<file path="src/rtl/bubble_ctrl_sequencer.sv">
// Host-side bubble control sequencer: boot / page-read / swap access timing.
// Optional feature macro: BUBBLE_SEQ_ABORT_EN (adds the ABORT input).
module bubble_ctrl_sequencer #(
    parameter int CYCLE_CLKS  = 480,
    parameter int INIT_POS    = 1955,
    parameter int SETUP_CLKS  = 48,
    parameter int BSS_CLKS    = 48,
    parameter int GAP_CLKS    = 96,
    parameter int PULSE_CLKS  = 48,
    parameter int BOOT_CYCLES = 4204,
    parameter int PAGE_CYCLES = 682,
    parameter int SWAP_CYCLES = 16,
    parameter int GUARD_CLKS  = 480
) (
    input  logic        MCLK,
    input  logic        RST,
    input  logic        CMD_VALID,
    output logic        CMD_READY,
    input  logic [1:0]  CMD_TYPE,
    input  logic [11:0] CMD_POS,
`ifdef BUBBLE_SEQ_ABORT_EN
    input  logic        ABORT,
`endif
    output logic        nINCTRL,
    output logic        nBSS,
    output logic        nBSEN,
    output logic        nREPEN,
    output logic        nBOOTEN,
    output logic        nSWAPEN,
    output logic        BUSY,
    output logic        DONE,
    output logic        ERR,
    output logic [11:0] CURPOS
);
    localparam logic [11:0] POS_MAX = 12'd2052;
    localparam logic [1:0]  T_BOOT = 2'b00, T_PAGE = 2'b01, T_SWAP = 2'b10, T_ILL = 2'b11;

    // S_ERR and S_DONE are single-clock states that carry the ERR / DONE pulses.
    typedef enum logic [3:0] {
        S_IDLE, S_ERR, S_SETUP, S_STROBE, S_GAP, S_RUN, S_PULSE, S_HOLD, S_RELEASE, S_DONE
    } state_t;

    state_t      state, state_nxt;
    logic [15:0] cnt, cnt_nxt, cyc, cyc_nxt, wraps, wraps_nxt, hold_cycles;
    logic [11:0] pos_nxt, pos_inc, tgt, tgt_nxt;
    logic [1:0]  typ, typ_nxt;
    logic        wrap, abort;
    logic        ctl_active, ctl_run, ctl_boot;

`ifdef BUBBLE_SEQ_ABORT_EN
    assign abort = ABORT;
`else
    assign abort = 1'b0;
`endif

    always_ff @(posedge MCLK) begin
        if (RST) begin
            state  <= S_IDLE;
            cnt    <= '0;
            cyc    <= '0;
            wraps  <= '0;
            typ    <= T_BOOT;
            tgt    <= '0;
            CURPOS <= 12'(INIT_POS);
        end else begin
            state  <= state_nxt;
            cnt    <= cnt_nxt;
            cyc    <= cyc_nxt;
            wraps  <= wraps_nxt;
            typ    <= typ_nxt;
            tgt    <= tgt_nxt;
            CURPOS <= pos_nxt;
        end
    end

    always_comb begin
        state_nxt   = state;
        cnt_nxt     = cnt + 16'd1;
        cyc_nxt     = cyc;
        wraps_nxt   = wraps;
        pos_nxt     = CURPOS;
        typ_nxt     = typ;
        tgt_nxt     = tgt;
        wrap        = (cyc == 16'(CYCLE_CLKS - 1));
        pos_inc     = (CURPOS >= POS_MAX) ? 12'd0 : CURPOS + 12'd1;
        hold_cycles = (typ == T_SWAP) ? 16'(SWAP_CYCLES) : 16'(PAGE_CYCLES);

        case (state)
            S_IDLE: begin
                cnt_nxt = '0;
                if (CMD_VALID && CMD_READY) begin
                    typ_nxt = CMD_TYPE;
                    tgt_nxt = CMD_POS;
                    if (CMD_TYPE == T_ILL || (CMD_TYPE != T_BOOT && CMD_POS > POS_MAX))
                        state_nxt = S_ERR;
                    else
                        state_nxt = S_SETUP;
                end
            end
            S_ERR: state_nxt = S_IDLE;
            S_SETUP: if (cnt == 16'(SETUP_CLKS - 1)) begin
                state_nxt = S_STROBE;
                cnt_nxt   = '0;
            end
            S_STROBE: if (cnt == 16'(BSS_CLKS - 1)) begin
                state_nxt = S_GAP;
                cnt_nxt   = '0;
            end
            S_GAP: if (cnt == 16'(GAP_CLKS - 1)) begin
                state_nxt = S_RUN;
                cnt_nxt   = '0;
                cyc_nxt   = '0;
                wraps_nxt = '0;
            end
            S_RUN, S_PULSE, S_HOLD: begin
                cyc_nxt = wrap ? 16'd0 : cyc + 16'd1;
                if (wrap) begin
                    pos_nxt   = pos_inc;
                    wraps_nxt = wraps + 16'd1;
                end
                // Target compare only on an increment, so a target equal to the
                // starting position costs a full revolution.
                if (state == S_RUN) begin
                    if (wrap && typ == T_BOOT && wraps_nxt == 16'(BOOT_CYCLES)) begin
                        state_nxt = S_RELEASE;
                        cnt_nxt   = '0;
                    end else if (wrap && typ != T_BOOT && pos_inc == tgt) begin
                        state_nxt = S_PULSE;
                        cnt_nxt   = '0;
                        wraps_nxt = '0;
                    end
                end else if (wrap && wraps_nxt == hold_cycles) begin
                    state_nxt = S_RELEASE;
                    cnt_nxt   = '0;
                end else if (state == S_PULSE && cnt == 16'(PULSE_CLKS - 1)) begin
                    state_nxt = S_HOLD;
                end
            end
            S_RELEASE: if (cnt == 16'(GUARD_CLKS - 1)) state_nxt = S_DONE;
            S_DONE:    state_nxt = S_IDLE;
            default:   state_nxt = S_IDLE;
        endcase

        if (abort && (state inside {S_SETUP, S_STROBE, S_GAP, S_RUN, S_PULSE, S_HOLD})) begin
            state_nxt = S_RELEASE;
            cnt_nxt   = '0;
            pos_nxt   = CURPOS;
        end

        ctl_active = state_nxt inside {S_SETUP, S_STROBE, S_GAP, S_RUN, S_PULSE, S_HOLD, S_RELEASE};
        ctl_run    = state_nxt inside {S_RUN, S_PULSE, S_HOLD};
        ctl_boot   = (typ_nxt == T_BOOT) &&
                     (state_nxt inside {S_SETUP, S_STROBE, S_GAP, S_RUN});
    end

    // Outputs are decoded from the next state and registered.
    always_ff @(posedge MCLK) begin
        if (RST) begin
            nINCTRL   <= 1'b1;
            nBSS      <= 1'b1;
            nBSEN     <= 1'b1;
            nREPEN    <= 1'b1;
            nBOOTEN   <= 1'b1;
            nSWAPEN   <= 1'b1;
            CMD_READY <= 1'b1;
            BUSY      <= 1'b0;
            DONE      <= 1'b0;
            ERR       <= 1'b0;
        end else begin
            nINCTRL   <= !ctl_active;
            nBSS      <= (state_nxt != S_STROBE);
            nBSEN     <= !ctl_run;
            nREPEN    <= !(state_nxt == S_PULSE && typ_nxt == T_PAGE);
            nBOOTEN   <= !ctl_boot;
            nSWAPEN   <= !(state_nxt == S_PULSE && typ_nxt == T_SWAP);
            CMD_READY <= (state_nxt == S_IDLE);
            BUSY      <= (state_nxt != S_IDLE);
            DONE      <= (state_nxt == S_DONE);
            ERR       <= (state_nxt == S_ERR);
        end
    end
endmodule
</file>
<file path="config.mk">
export PLATFORM = ihp-sg13g2
export DESIGN_NAME = bubble_ctrl_sequencer
export DESIGN_NICKNAME = d
export VERILOG_FILES = /design/src/rtl/bubble_ctrl_sequencer.sv
export SDC_FILE = /design/constraint.sdc
export NUM_CORES = 1
export LEC_CHECK = 0
export BUFFER_PORTS_ARGS = -buffer_cell sg13g2_buf_1
export CAP_MARGIN = 25
export CORE_ASPECT_RATIO = 1.1
export CORE_MARGIN = 22
export CORE_UTILIZATION = 30
export CTS_CLUSTER_SIZE = 5
export DETAILED_ROUTE_END_ITERATION = 6
export PLACE_DENSITY = 0.57
export SYNTH_ARGS = -nofsm -noshare
export SYNTH_HDL_FRONTEND = slang
export SYNTH_SLANG_ARGS = --single-unit
export TNS_END_PERCENT = 50
</file>
<file path="constraint.sdc">
create_clock -name MCLK -period 3.25 [get_ports MCLK]
set_clock_uncertainty 0.1 [all_clocks]
set_input_delay 0.4875 -clock MCLK [delete_from_list [all_inputs] [get_ports MCLK]]
set_output_delay 0.4875 -clock MCLK [all_outputs]
set_load 0.02 [all_outputs]
</file>
Yosys cells after proc, flatten, opt, wreduce, memory -nomap -nowiden
Cells that the tools add are included.

ROM bits: 0. Register bits: 88. Memories kept: 0. Latch bits: 0. Word-level logic and storage cells: 117. Bits in writable memories: 0. Output and inout bits: 22.

Div/mod/pow operators: 0. $mul: 0. Multiplexer cells: 32. Shift-type cells: 0. Order comparisons: 2. Bitwise logic cells: 0. Reduce and logical (&&, ||, !) cells: 33. Equality and inequality tests: 29. Add/subtract/negate cells: 4.

Operator list (number): 16-bit 2-to-1 mux (13); 16-bit one-hot mux with 2 select lines (2); 16-bit one-hot mux with 4 select lines (1); 16-bit by 1-bit adder with 16-bit output (second input constant) (3); 4-bit 2-to-1 mux (10); 16-bit by 9-bit == test with 1-bit output (second input constant) (2); 4-bit by 3-bit == test with 1-bit output (second input constant) (8); 4-bit one-hot mux with 6 select lines (1); 16-bit by 10-bit == test with 1-bit output (1); 16-bit by 13-bit == test with 1-bit output (second input constant) (1); 16-bit by 6-bit == test with 1-bit output (second input constant) (1); 16-bit by 7-bit == test with 1-bit output (second input constant) (1); 4-bit by 2-bit == test with 1-bit output (second input constant) (4); 12-bit by 1-bit adder with 12-bit output (second input constant) (1); 12-bit == test (1); 4-bit == test (second input constant) (3); 12-bit greater-or-equal comparator (second input constant) (1); 12-bit > comparator (second input constant) (1); 12-bit 2-to-1 mux (1); 1-bit logical AND (11); 10-bit 2-to-1 mux (1); 4-bit zero test (2); 4-bit nonzero test (2); 7-bit nonzero test (1); 14 further kinds (27).

Logic depth before layout (Yosys ltp)
Gate-level depths: netlist of run 1.

Word-level depth: 12. Mapped depth: 14.

Worst setup path after synthesis of run 1
No wires, ideal clock.

Path kind: flip-flop to flip-flop. From: register CURPOS[2]. To: register nREPEN. Library setup time: 128 ps. Slack: 1183 ps. Arrival: 1839 ps. Stages on the path, launching flop included: 14. Path through: dfrbpq_1 buf_2 nand4_1 buf_2 buf_4 a221oi_1 nand3_1 nor4_1 nand4_1 nor4_2 buf_2 o21ai_1 a221oi_1 nand3b_1.

Word-level cells in the longest chain between the ends: 11. Elaborated cells between the ends (all ways): 12. Those cells by class: add/sub (1); order compare (1); eq/ne (2); mux (5); reduce/logical (3).

Ends and longest elaborated chain: start, declared (line 33) `output logic [11:0] CURPOS`; start signal, assigned (line 64) `CURPOS <= 12'(INIT_POS);`; start signal, assigned (line 72) `CURPOS <= pos_nxt;`; 12-bit by 1-bit adder with 12-bit output / 12-bit greater-or-equal comparator (equally long branches) (line 85) `pos_inc = (CURPOS >= POS_MAX) ? 12'd0 : CURPOS + 12'd1;`; 12-bit 2-to-1 mux (*) (line 85); 12-bit == test (*) (line 127) `end else if (wrap && typ != T_BOOT && pos_inc == tgt) begin`; 1-bit logical AND (*) (line 127); 4-bit 2-to-1 mux (*) (line 127); 4-bit 2-to-1 mux (*) (line 124) `if (wrap && typ == T_BOOT && wraps_nxt == 16'(BOOT_CYCLES)) begin`; 4-bit 2-to-1 mux (*) (line 123) `if (state == S_RUN) begin`; 4-bit one-hot mux with 6 select lines (*) (line 88) `case (state)`; 4-bit by 3-bit == test with 1-bit output (*) (line 173) `nREPEN <= !(state_nxt == S_PULSE && typ_nxt == T_PAGE);`; 1-bit logical AND (*) (line 173); 1-bit zero test (*) (line 173); end signal, assigned (line 173); end, declared (line 27) `output logic nREPEN,`.

Every way passes the cells marked *; elsewhere a longest branch is shown, timed or not. A chain may end at the register's enable or synchronous reset.

Worst setup path in the final report of run 1
From: register CURPOS[2]. To: register cnt[11].

Word-level cells in the longest chain between the ends: 8. Elaborated cells between the ends (all ways): 9. Those cells by class: add/sub (1); order compare (1); eq/ne (1); mux (5); reduce/logical (1).

Ends and longest elaborated chain: 12-bit by 1-bit adder with 12-bit output / 12-bit greater-or-equal comparator (equally long branches) (line 85); 12-bit 2-to-1 mux (*) (line 85); 12-bit == test (*) (line 127); 1-bit logical AND (*) (line 127); 16-bit 2-to-1 mux (*) (line 127); 16-bit 2-to-1 mux (*) (line 124); 16-bit 2-to-1 mux (*) (line 123); 16-bit one-hot mux with 4 select lines (*) (line 88); end signal, assigned (line 67) `cnt <= cnt_nxt;`; end, declared (line 44) `logic [15:0] cnt, cnt_nxt, cyc, cyc_nxt, wraps, wraps_nxt, hold_cycles;`.

Marked as above.

==> qor.txt, run 1 <==
setup TNS: 0 ns
routed wire length: 21.8 mm
antenna viol nets, final: 0
# fillers: 2357
largest net degree at the start of global routing: 17
DRT Pass-1 Iters: 4
wire per inst: 25.2 um
# rows: 52
RSZ-0062 raised after global routing: false
Clock Path Buffers: 2
non-filler instance count after layout: 867
final hold violations: 0
worst slew pin tran: 0.396 ns
dpl cells: 842
Req. time, crit path: 3.33 ns
Synth Cell Area: 10700 um2
die area: 54100 um2
DP HPWL: 17.3 mm
clock sink count: 88
most frequent cell after synthesis: dfrbpq_1
Multi-input gate area: 5560 um2
first-pass GRT wire length: 34.9 mm
Resized Gates After CTS: 0
fin crit share: 0.823
Most used DFF post-synth: dfrbpq_1
CP Class: flip-flop to flip-flop
Post-CTS Setup Inserts: 0
crit path time final: 2.67 ns
Die X: 224 um
num tapcells: 0
worst hold path class: flip-flop to flip-flop
VDD IR max: 4.88 mV
Post-Syn Area per Cell: 14.4 um2
CTS tree: done
sequential cell area: 4310 um2
initial antenna violation count: 0
crit-path max FO: 8
DRC: 0
Syn. warnings: 1
Fmax: 374 MHz
Critical Path Sink Type: flip-flop
Relative slew margins: 0.842
synth top area cells: dfrbpq_1, nand2_1, a21oi_1
Total Routing Usage GR: 0.0554
Final nets: 878
total power per unit cell area: 227 nW/um2
P&R area growth vs syn: 12.4%
htree depth: 4
#FFs+latches synth: 88
Clk Latency, worst-skew pair: 0.30 ns
ant diodes: 0
TritonCTS Buffers: 17
root buf cell: buf_8
DRT iter0 DRCs: 298
number of global-route vias before repair: 5372
post-synth top area share: 0.404
Synth cell types: 34
# Max-Cap Violations: 0
final-report setup violation count: 0
Startpoint Class: flip-flop
Final GP Congestion: 0.511
R2R Setup Slk: 0.58 ns
share of layout cells above drive strength 1: 0.0300
Pins Over Slew Limit: 0
gr ovfl total: 0
clock-pin slew on the worst setup and hold paths: 0.03 ns
most common library cells after synthesis: dfrbpq_1, nand2_1, nor2_1, a21oi_1, nor3_1
Yosys top cell by area: dfrbpq_1
Seq/Total Area, Yosys: 0.404
Initial Util: 0.302
total power draw: 2.72 mW
Die Y: 242 um
crit path DAT: 2.76 ns
Vias/cell: 6.06
max-fanout violation count: 1
# IOs: 39
port bufs: 38
vias: 5258
leakage: 1490 nW
Hold Buf Count CTS: 0
failing checks: max-fanout violations
Post-Syn Instances: 743
total core area: 35300 um2
status: complete, but fails checks
==> layout make-up <==
class | count | share of cell area
flip-flops and latches | 88 | 0.359
tie cells | 88 | 0.0532
clock buffers | 17 | 0.0624
multi-input cells | 563 | 0.463
repair buffers | 77 | 0.0467
clock inverters | 8 | 0.00363
inverters | 26 | 0.0118
==> power breakdown <==
group          internal, mW  switching, mW
sequential             1.47         0.0155
combinational        0.0471         0.0890
clock                 0.744          0.352
==> worst paths after layout <==
path                                start  cells after the start      end
worst max register to register  CURPOS[2]                     11  cnt[11]
worst min-delay path               tgt[2]                      2   tgt[2]
worst max-delay path            CURPOS[2]                     11  cnt[11]
worst min register to register     tgt[2]                      2   tgt[2]
==> per-layer routing <==
layer   wire length [um]  up-vias  global-route usage
Metal1                 -     2815                   -
Metal2             11300     2357               0.138
Metal3              9980       86              0.0887
Metal4               500        0             0.00107
Metal5                 0        -                   0
==> per-stage QoR <==
stage	util	setup slack [ns]	hold WS [ns]	cell area (um2)
after CTS	0.340	0.585	0.204	12000
final	0.340	0.576	0.200	12000
after floorplan	-	1.18	0.173	11300
after global placement	0.318	0.658	0.186	11200
after global routing	0.340	0.300	0.224	12000
after detailed placement	0.318	0.594	0.197	11200
==> critical path, stage by stage, from the launching register on <==
cell and delay, ns:
dfrbpq_1 0.26, nand4_1 0.39, nor4_1 0.33, mux2_1 0.25
xnor2_1 0.11, nand2_1 0.08, nor4_1 0.30, o21ai_1 0.23
a21oi_2 0.16, buf_1 0.16, buf_1 0.14, nor3_1 0.06
==> flip-flops by register name, summed over array words and instances, names as in the netlist <==
register   count
cnt           16
cyc           16
wraps         16
CURPOS        12
tgt           12
state          4
typ            2
BUSY           1
CMD_READY      1
DONE           1
ERR            1
nBOOTEN        1
nBSEN          1
nBSS           1
nINCTRL        1
nREPEN         1
nSWAPEN        1
==> placed cells by master (no fill, tap or decap), types with 18 or more instances in the layout <==
| cell | n |
|---|---|
| buf_1 | 76 |
| nor3_1 | 53 |
| xnor2_1 | 22 |
| a21oi_1 | 63 |
| xor2_1 | 18 |
| and2_1 | 21 |
| nor2_1 | 69 |
| dfrbpq_1 | 88 |
| nand2_1 | 86 |
| nand4_1 | 30 |
| nand3_1 | 26 |
| tiehi | 88 |
| o21ai_1 | 48 |
| inv_1 | 34 |
==> kinds of logic after synthesis <==
family | Yosys count | synth area share
AO/OA/AOI/OAI | 137 | 0.126
XOR/XNOR | 40 | 0.0544
buffers and inverters | 91 | 0.0748
flip-flops | 88 | 0.404
multiplexers | 10 | 0.0170
other | 1 | 0.000680
AND/OR/NAND/NOR | 376 | 0.324
Note: power is estimated with default switching activity, not from simulation.
==> run 2: changes to the inputs <==
==> constraint.sdc (replaced) <==
create_clock -name MCLK -period 2.6 [get_ports MCLK]
set_clock_uncertainty 0.1 [all_clocks]
set_input_delay 0.39 -clock MCLK [delete_from_list [all_inputs] [get_ports MCLK]]
set_output_delay 0.39 -clock MCLK [all_outputs]
set_load 0.02 [all_outputs]
==> run 2 against run 1 <==
Net effect:
- the flow still finishes with violations (max-fanout violations)
- register-to-register slack worse by 0.37 ns
- sequential cell count unchanged
- sequential power rose by 25%
- cell area is 1.3% higher
- combinational power increased by 28%
- count of clock-buffer cells in the layout is the same
- setup slack got worse by 0.37 ns
- clock power grew 25%
- maximum frequency grew 12%
- non-clock buffer count rose by 20
- critical endpoint is now cnt[2]
- largest power group unchanged
==> qor.txt, run 2 (synthesis gave the netlist of run 1 again) <==
clock sink count: 88
CP max stage delay: 0.31 ns
Switching Fraction: 0.169
share of layout cells above drive strength 1: 0.0327
Die X: 224 um
Fmax: 418 MHz
Clk pwr share: 0.402
CP Class: flip-flop to flip-flop
total core area: 35300 um2
clock-pin slew on the worst setup and hold paths: 0.03 ns
Initial Util: 0.302
Startpoint Class: flip-flop
VDD IR max: 6.18 mV
P&R area growth vs syn: 13.9%
Total Routing Usage GR: 0.0564
setup TNS: 0 ns
worst slew pin tran: 0.390 ns
vias: 5539
Metal2 wire length: 11.1 mm
initial antenna violation count: 0
status: complete, but fails checks
buffers and inverters on the worst path: 1
Clk Latency, worst-skew pair: 0.30 ns
ant diodes: 0
most frequent cells in the layout: buf_1, dfrbpq_1, tiehi
crit-path max FO: 8
Final nets: 898
hold slack: 0.180 ns
fin util: 0.344
number of global-route vias before repair: 5588
CTS tree: done
antenna viol nets, final: 0
# IOs: 39
port bufs: 38
fin area: 12200 um2
largest net degree at the start of global routing: 17
Clock Path Buffers: 2
total power draw: 3.41 mW
Relative slew margins: 0.845
gr ovfl total: 0
Placement Setup Slack: 0.108 ns
DRC: 0
Req. time, crit path: 2.68 ns
root buf cell: buf_8
routed wire length: 22.3 mm
DR WL Metal3: 10.4 mm
Vias/cell: 6.24
delay-heaviest family, CP: simple AND/OR/NAND/NOR gates
RSZ-0062 raised after global routing: false
wire per inst: 25.2 um
htree depth: 4
DRT Pass-1 Iters: 5
worst hold path class: primary input to flip-flop
Critical Path Sink Type: flip-flop
placed cell area: 11300 um2
final hold violations: 0
dpl cells: 858
slowest library cell on the worst path: nand4_1
leakage: 1480 nW
Net Sw Power: 0.575 mW
internal power: 2.83 mW
# Max-Cap Violations: 0
die area: 54100 um2
crit path DAT: 2.47 ns
max-fanout violation count: 1
Regs by FF count: cnt (16), cyc (16), wraps (16)
num tapcells: 0
Metal4 wire len: 801 um
Resized Gates After CTS: 0
DRT iter0 DRCs: 313
Logic pwr share: 0.051
post-route setup slack: 0.209 ns
crit path time final: 2.39 ns
Sequential Power Share: 0.547
most common cell after layout, fill and taps aside: buf_1
Die Y: 242 um
TritonCTS Buffers: 17
non-filler instance count after layout: 887
Final GP Congestion: 0.509
CP dominant cell by count: nor4_1
# rows: 52
crit path cell chain: nand4_1 > nor4_1 > mux2_1 > xnor2_1 > nand2_1 > nor4_1 > o21ai_1 > a21oi_2 > buf_1 > nor3_1
fin crit share: 0.920
first-pass GRT wire length: 35.6 mm
# fillers: 2376
Pins Over Slew Limit: 0
DP HPWL: 17.8 mm
final-report setup violation count: 0
total power per unit cell area: 280 nW/um2
failing checks: max-fanout violations
run 2: cell count changes in the layout (fill, tap and decap cells not counted):
cell	change
buf_1	+17
buf_2	+3
run 2: area by class of cell:
| type | count | area [um2] | area share |
|---|---|---|---|
| multi-input cells | 563 | 5560 | 0.457 |
| flip-flops and latches | 88 | 4310 | 0.355 |
| clock buffers | 17 | 749 | 0.0617 |
| repair buffers | 97 | 711 | 0.0585 |
| tie cells | 88 | 639 | 0.0526 |
| inverters | 26 | 142 | 0.0116 |
| clock inverters | 8 | 43.5 | 0.00358 |
run 2: path summary, 6_finish.rpt:
path	from	to	slack, ns	cells past startpoint
worst min-delay path	CMD_POS[11]	tgt[11]	0.18	3
worst min register to register	tgt[2]	tgt[2]	0.20	2
worst max-delay path	CURPOS[7]	cnt[2]	0.21	10
worst max register to register	CURPOS[7]	cnt[2]	0.21	10
run 2: timing repair:
action,in CTS,in global routing
endpoints found under the setup margin,0,14
setup buffers,0,4
hold buffers,0,0
run 2: power groups by stage:
| stage | combinational [mW] | sequential, mW | clock (mW) |
|---|---|---|---|
| after CTS | 0.172 | 1.86 | 1.40 |
| after detailed placement | 0.171 | 1.88 | 0 |
| after global routing | 0.197 | 1.87 | 1.46 |
| after floorplan | 0.124 | 1.87 | 0 |
| after global placement | 0.171 | 1.88 | 0 |
| final | 0.174 | 1.86 | 1.37 |
run 2: metal layers:
metal   GRT usage  part of all wire  vias to the layer above
Metal1          -                 -                     2857
Metal2      0.136              0.50                     2548
Metal3     0.0931              0.46                      128
Metal4    0.00115             0.036                        6
Metal5          0           0.00063                        -
run 2: worst register-to-register path: stages (launching register included):
cell      delay [ns]
dfrbpq_1        0.26
nand4_1         0.31
nor4_1          0.29
mux2_1          0.24
xnor2_1         0.10
nand2_1         0.07
nor4_1          0.27
o21ai_1         0.23
a21oi_2         0.18
buf_1           0.15
nor3_1          0.06
==> run 3: changes to the inputs <==
--- a/config.mk
+++ b/config.mk
@@ -10,6 +10,7 @@
 export CORE_ASPECT_RATIO = 1.1
 export CORE_MARGIN = 22
 export CORE_UTILIZATION = 30
+export CTS_BUF_LIST = sg13g2_buf_4 sg13g2_buf_8
 export CTS_CLUSTER_SIZE = 5
 export DETAILED_ROUTE_END_ITERATION = 6
 export PLACE_DENSITY = 0.57
==> run 3 against run 2 <==
Net effect:
- the run still ends with max-fanout violations unresolved
- critical endpoint is now CMD_READY
- final cell count is the same
- sequential power barely moved
- hold slack better by 0.018 ns
- non-clock buffer count stayed put
==> qor.txt, run 3 (synthesis gave the netlist of run 1 again) <==
CTS tree: done
Hold Buf Count CTS: 0
# Max-Cap Violations: 0
clock-pin slew on the worst setup and hold paths: 0.03 ns
gr ovfl total: 0
Critical Path Sink Type: flip-flop
vias: 5541
failing checks: max-fanout violations
antenna viol nets, final: 0
Clk Latency, worst-skew pair: 0.24 ns
Fmax: 416 MHz
crit path time final: 2.40 ns
final-report setup violation count: 0
share of layout cells above drive strength 1: 0.0316
leakage: 1480 nW
most frequent cells in the layout: buf_1, dfrbpq_1, tiehi
Initial Util: 0.302
htree depth: 4
# rows: 52
ant diodes: 0
Pins Over Slew Limit: 0
status: complete, but fails checks
Final nets: 898
most common cell after layout, fill and taps aside: buf_1
Die Y: 242 um
DRT iter0 DRCs: 289
slowest library cell on the worst path: nor4_2
DP HPWL: 17.8 mm
# IOs: 39
number of global-route vias before repair: 5592
sequential cell area: 4310 um2
Relative slew margins: 0.846
Metal3 GRT Util: 0.0927
Regs by FF count: cnt (16), cyc (16), wraps (16)
Die X: 224 um
total core area: 35300 um2
clock sink count: 88
total power per unit cell area: 245 nW/um2
max-fanout violation count: 1
num tapcells: 0
port bufs: 38
Multi-input gate area: 5560 um2
total power draw: 2.89 mW
setup TNS: 0 ns
Clock Path Buffers: 2
RSZ-0062 raised after global routing: false
crit-path max FO: 7
initial antenna violation count: 0
DRC: 0
worst hold path class: flip-flop to flip-flop
routed wire length: 22.3 mm
CP Class: flip-flop to flip-flop
Post-CTS Setup Inserts: 0
TritonCTS Buffers: 17
# fillers: 2410
worst slew pin tran: 0.387 ns
Metal2 Track Usage GR: 0.137
grt peak-use layer: Metal2
die area: 54100 um2
Final GP Congestion: 0.509
first-pass GRT wire length: 35.6 mm
largest net degree at the start of global routing: 17
wire per inst: 25.1 um
crit path cell chain: nor4_2 > nand4_1 > or4_1 > a221oi_1 > buf_1 > or2_1 > nand4_1 > a221oi_1 > buf_2 > and3_1 > a21o_1
Resized Gates After CTS: 0
Req. time, crit path: 2.62 ns
Startpoint Class: flip-flop
crit path DAT: 2.42 ns
Total Routing Usage GR: 0.0565
fin crit share: 0.925
Metal4 Resource Use GR: 0.00148
Vias/cell: 6.25
root buf cell: buf_8
CP max stage delay: 0.30 ns
P&R area growth vs syn: 10.6%
VDD IR max: 3.68 mV
final hold violations: 0
DRT Pass-1 Iters: 5
hold slack: 0.198 ns
-- run 3: per-stage QoR --
step	util	setup slack [ns]	instances	cell area (um2)
global placement	0.321	0.111	858	11300
global route	0.334	0.0145	887	11800
CTS	0.334	0.110	883	11800
detailed placement	0.321	0.108	858	11300
floorplan	-	0.533	830	11300
finish	0.334	0.196	887	11800
-- run 3: critical path, delay by kind of cell, from the launching register on --
family | cells | cell delay (ns)
AND/OR/NAND/NOR | 6 | 1.15
buffers and inverters | 2 | 0.27
flip-flops | 1 | 0.24
AO/OA/AOI/OAI | 3 | 0.54
-- run 3: layer usage --
layer	part of all wire	vias to the layer above	wire length, um
Metal1	-	2853	-
Metal2	0.49	2560	11000
Metal3	0.46	119	10300
Metal4	0.039	9	859
Metal5	0.0031	-	69
-- run 3: cell type report --
cell class,count,share of cell area
clock buffers,17,0.0340
clock inverters,8,0.00369
inverters,26,0.0120
multi-input cells,563,0.471
flip-flops and latches,88,0.365
tie cells,88,0.0541
repair buffers,97,0.0601
-- run 3: power breakdown --
| group | internal [mW] | switching (mW) | total, mW |
|---|---|---|---|
| clock network | 0.486 | 0.370 | 0.857 |
| registers | 1.84 | 0.0201 | 1.86 |
| logic | 0.0589 | 0.114 | 0.173 |
| total | 2.39 | 0.504 | 2.89 |
-- run 3: worst paths after layout --
kind | startpoint | end | slack (ns) | cells past startpoint
max | cyc[9] | CMD_READY | 0.20 | 11
min reg2reg | tgt[2] | tgt[2] | 0.20 | 2
min | tgt[2] | tgt[2] | 0.20 | 2
max reg2reg | cyc[9] | CMD_READY | 0.20 | 11
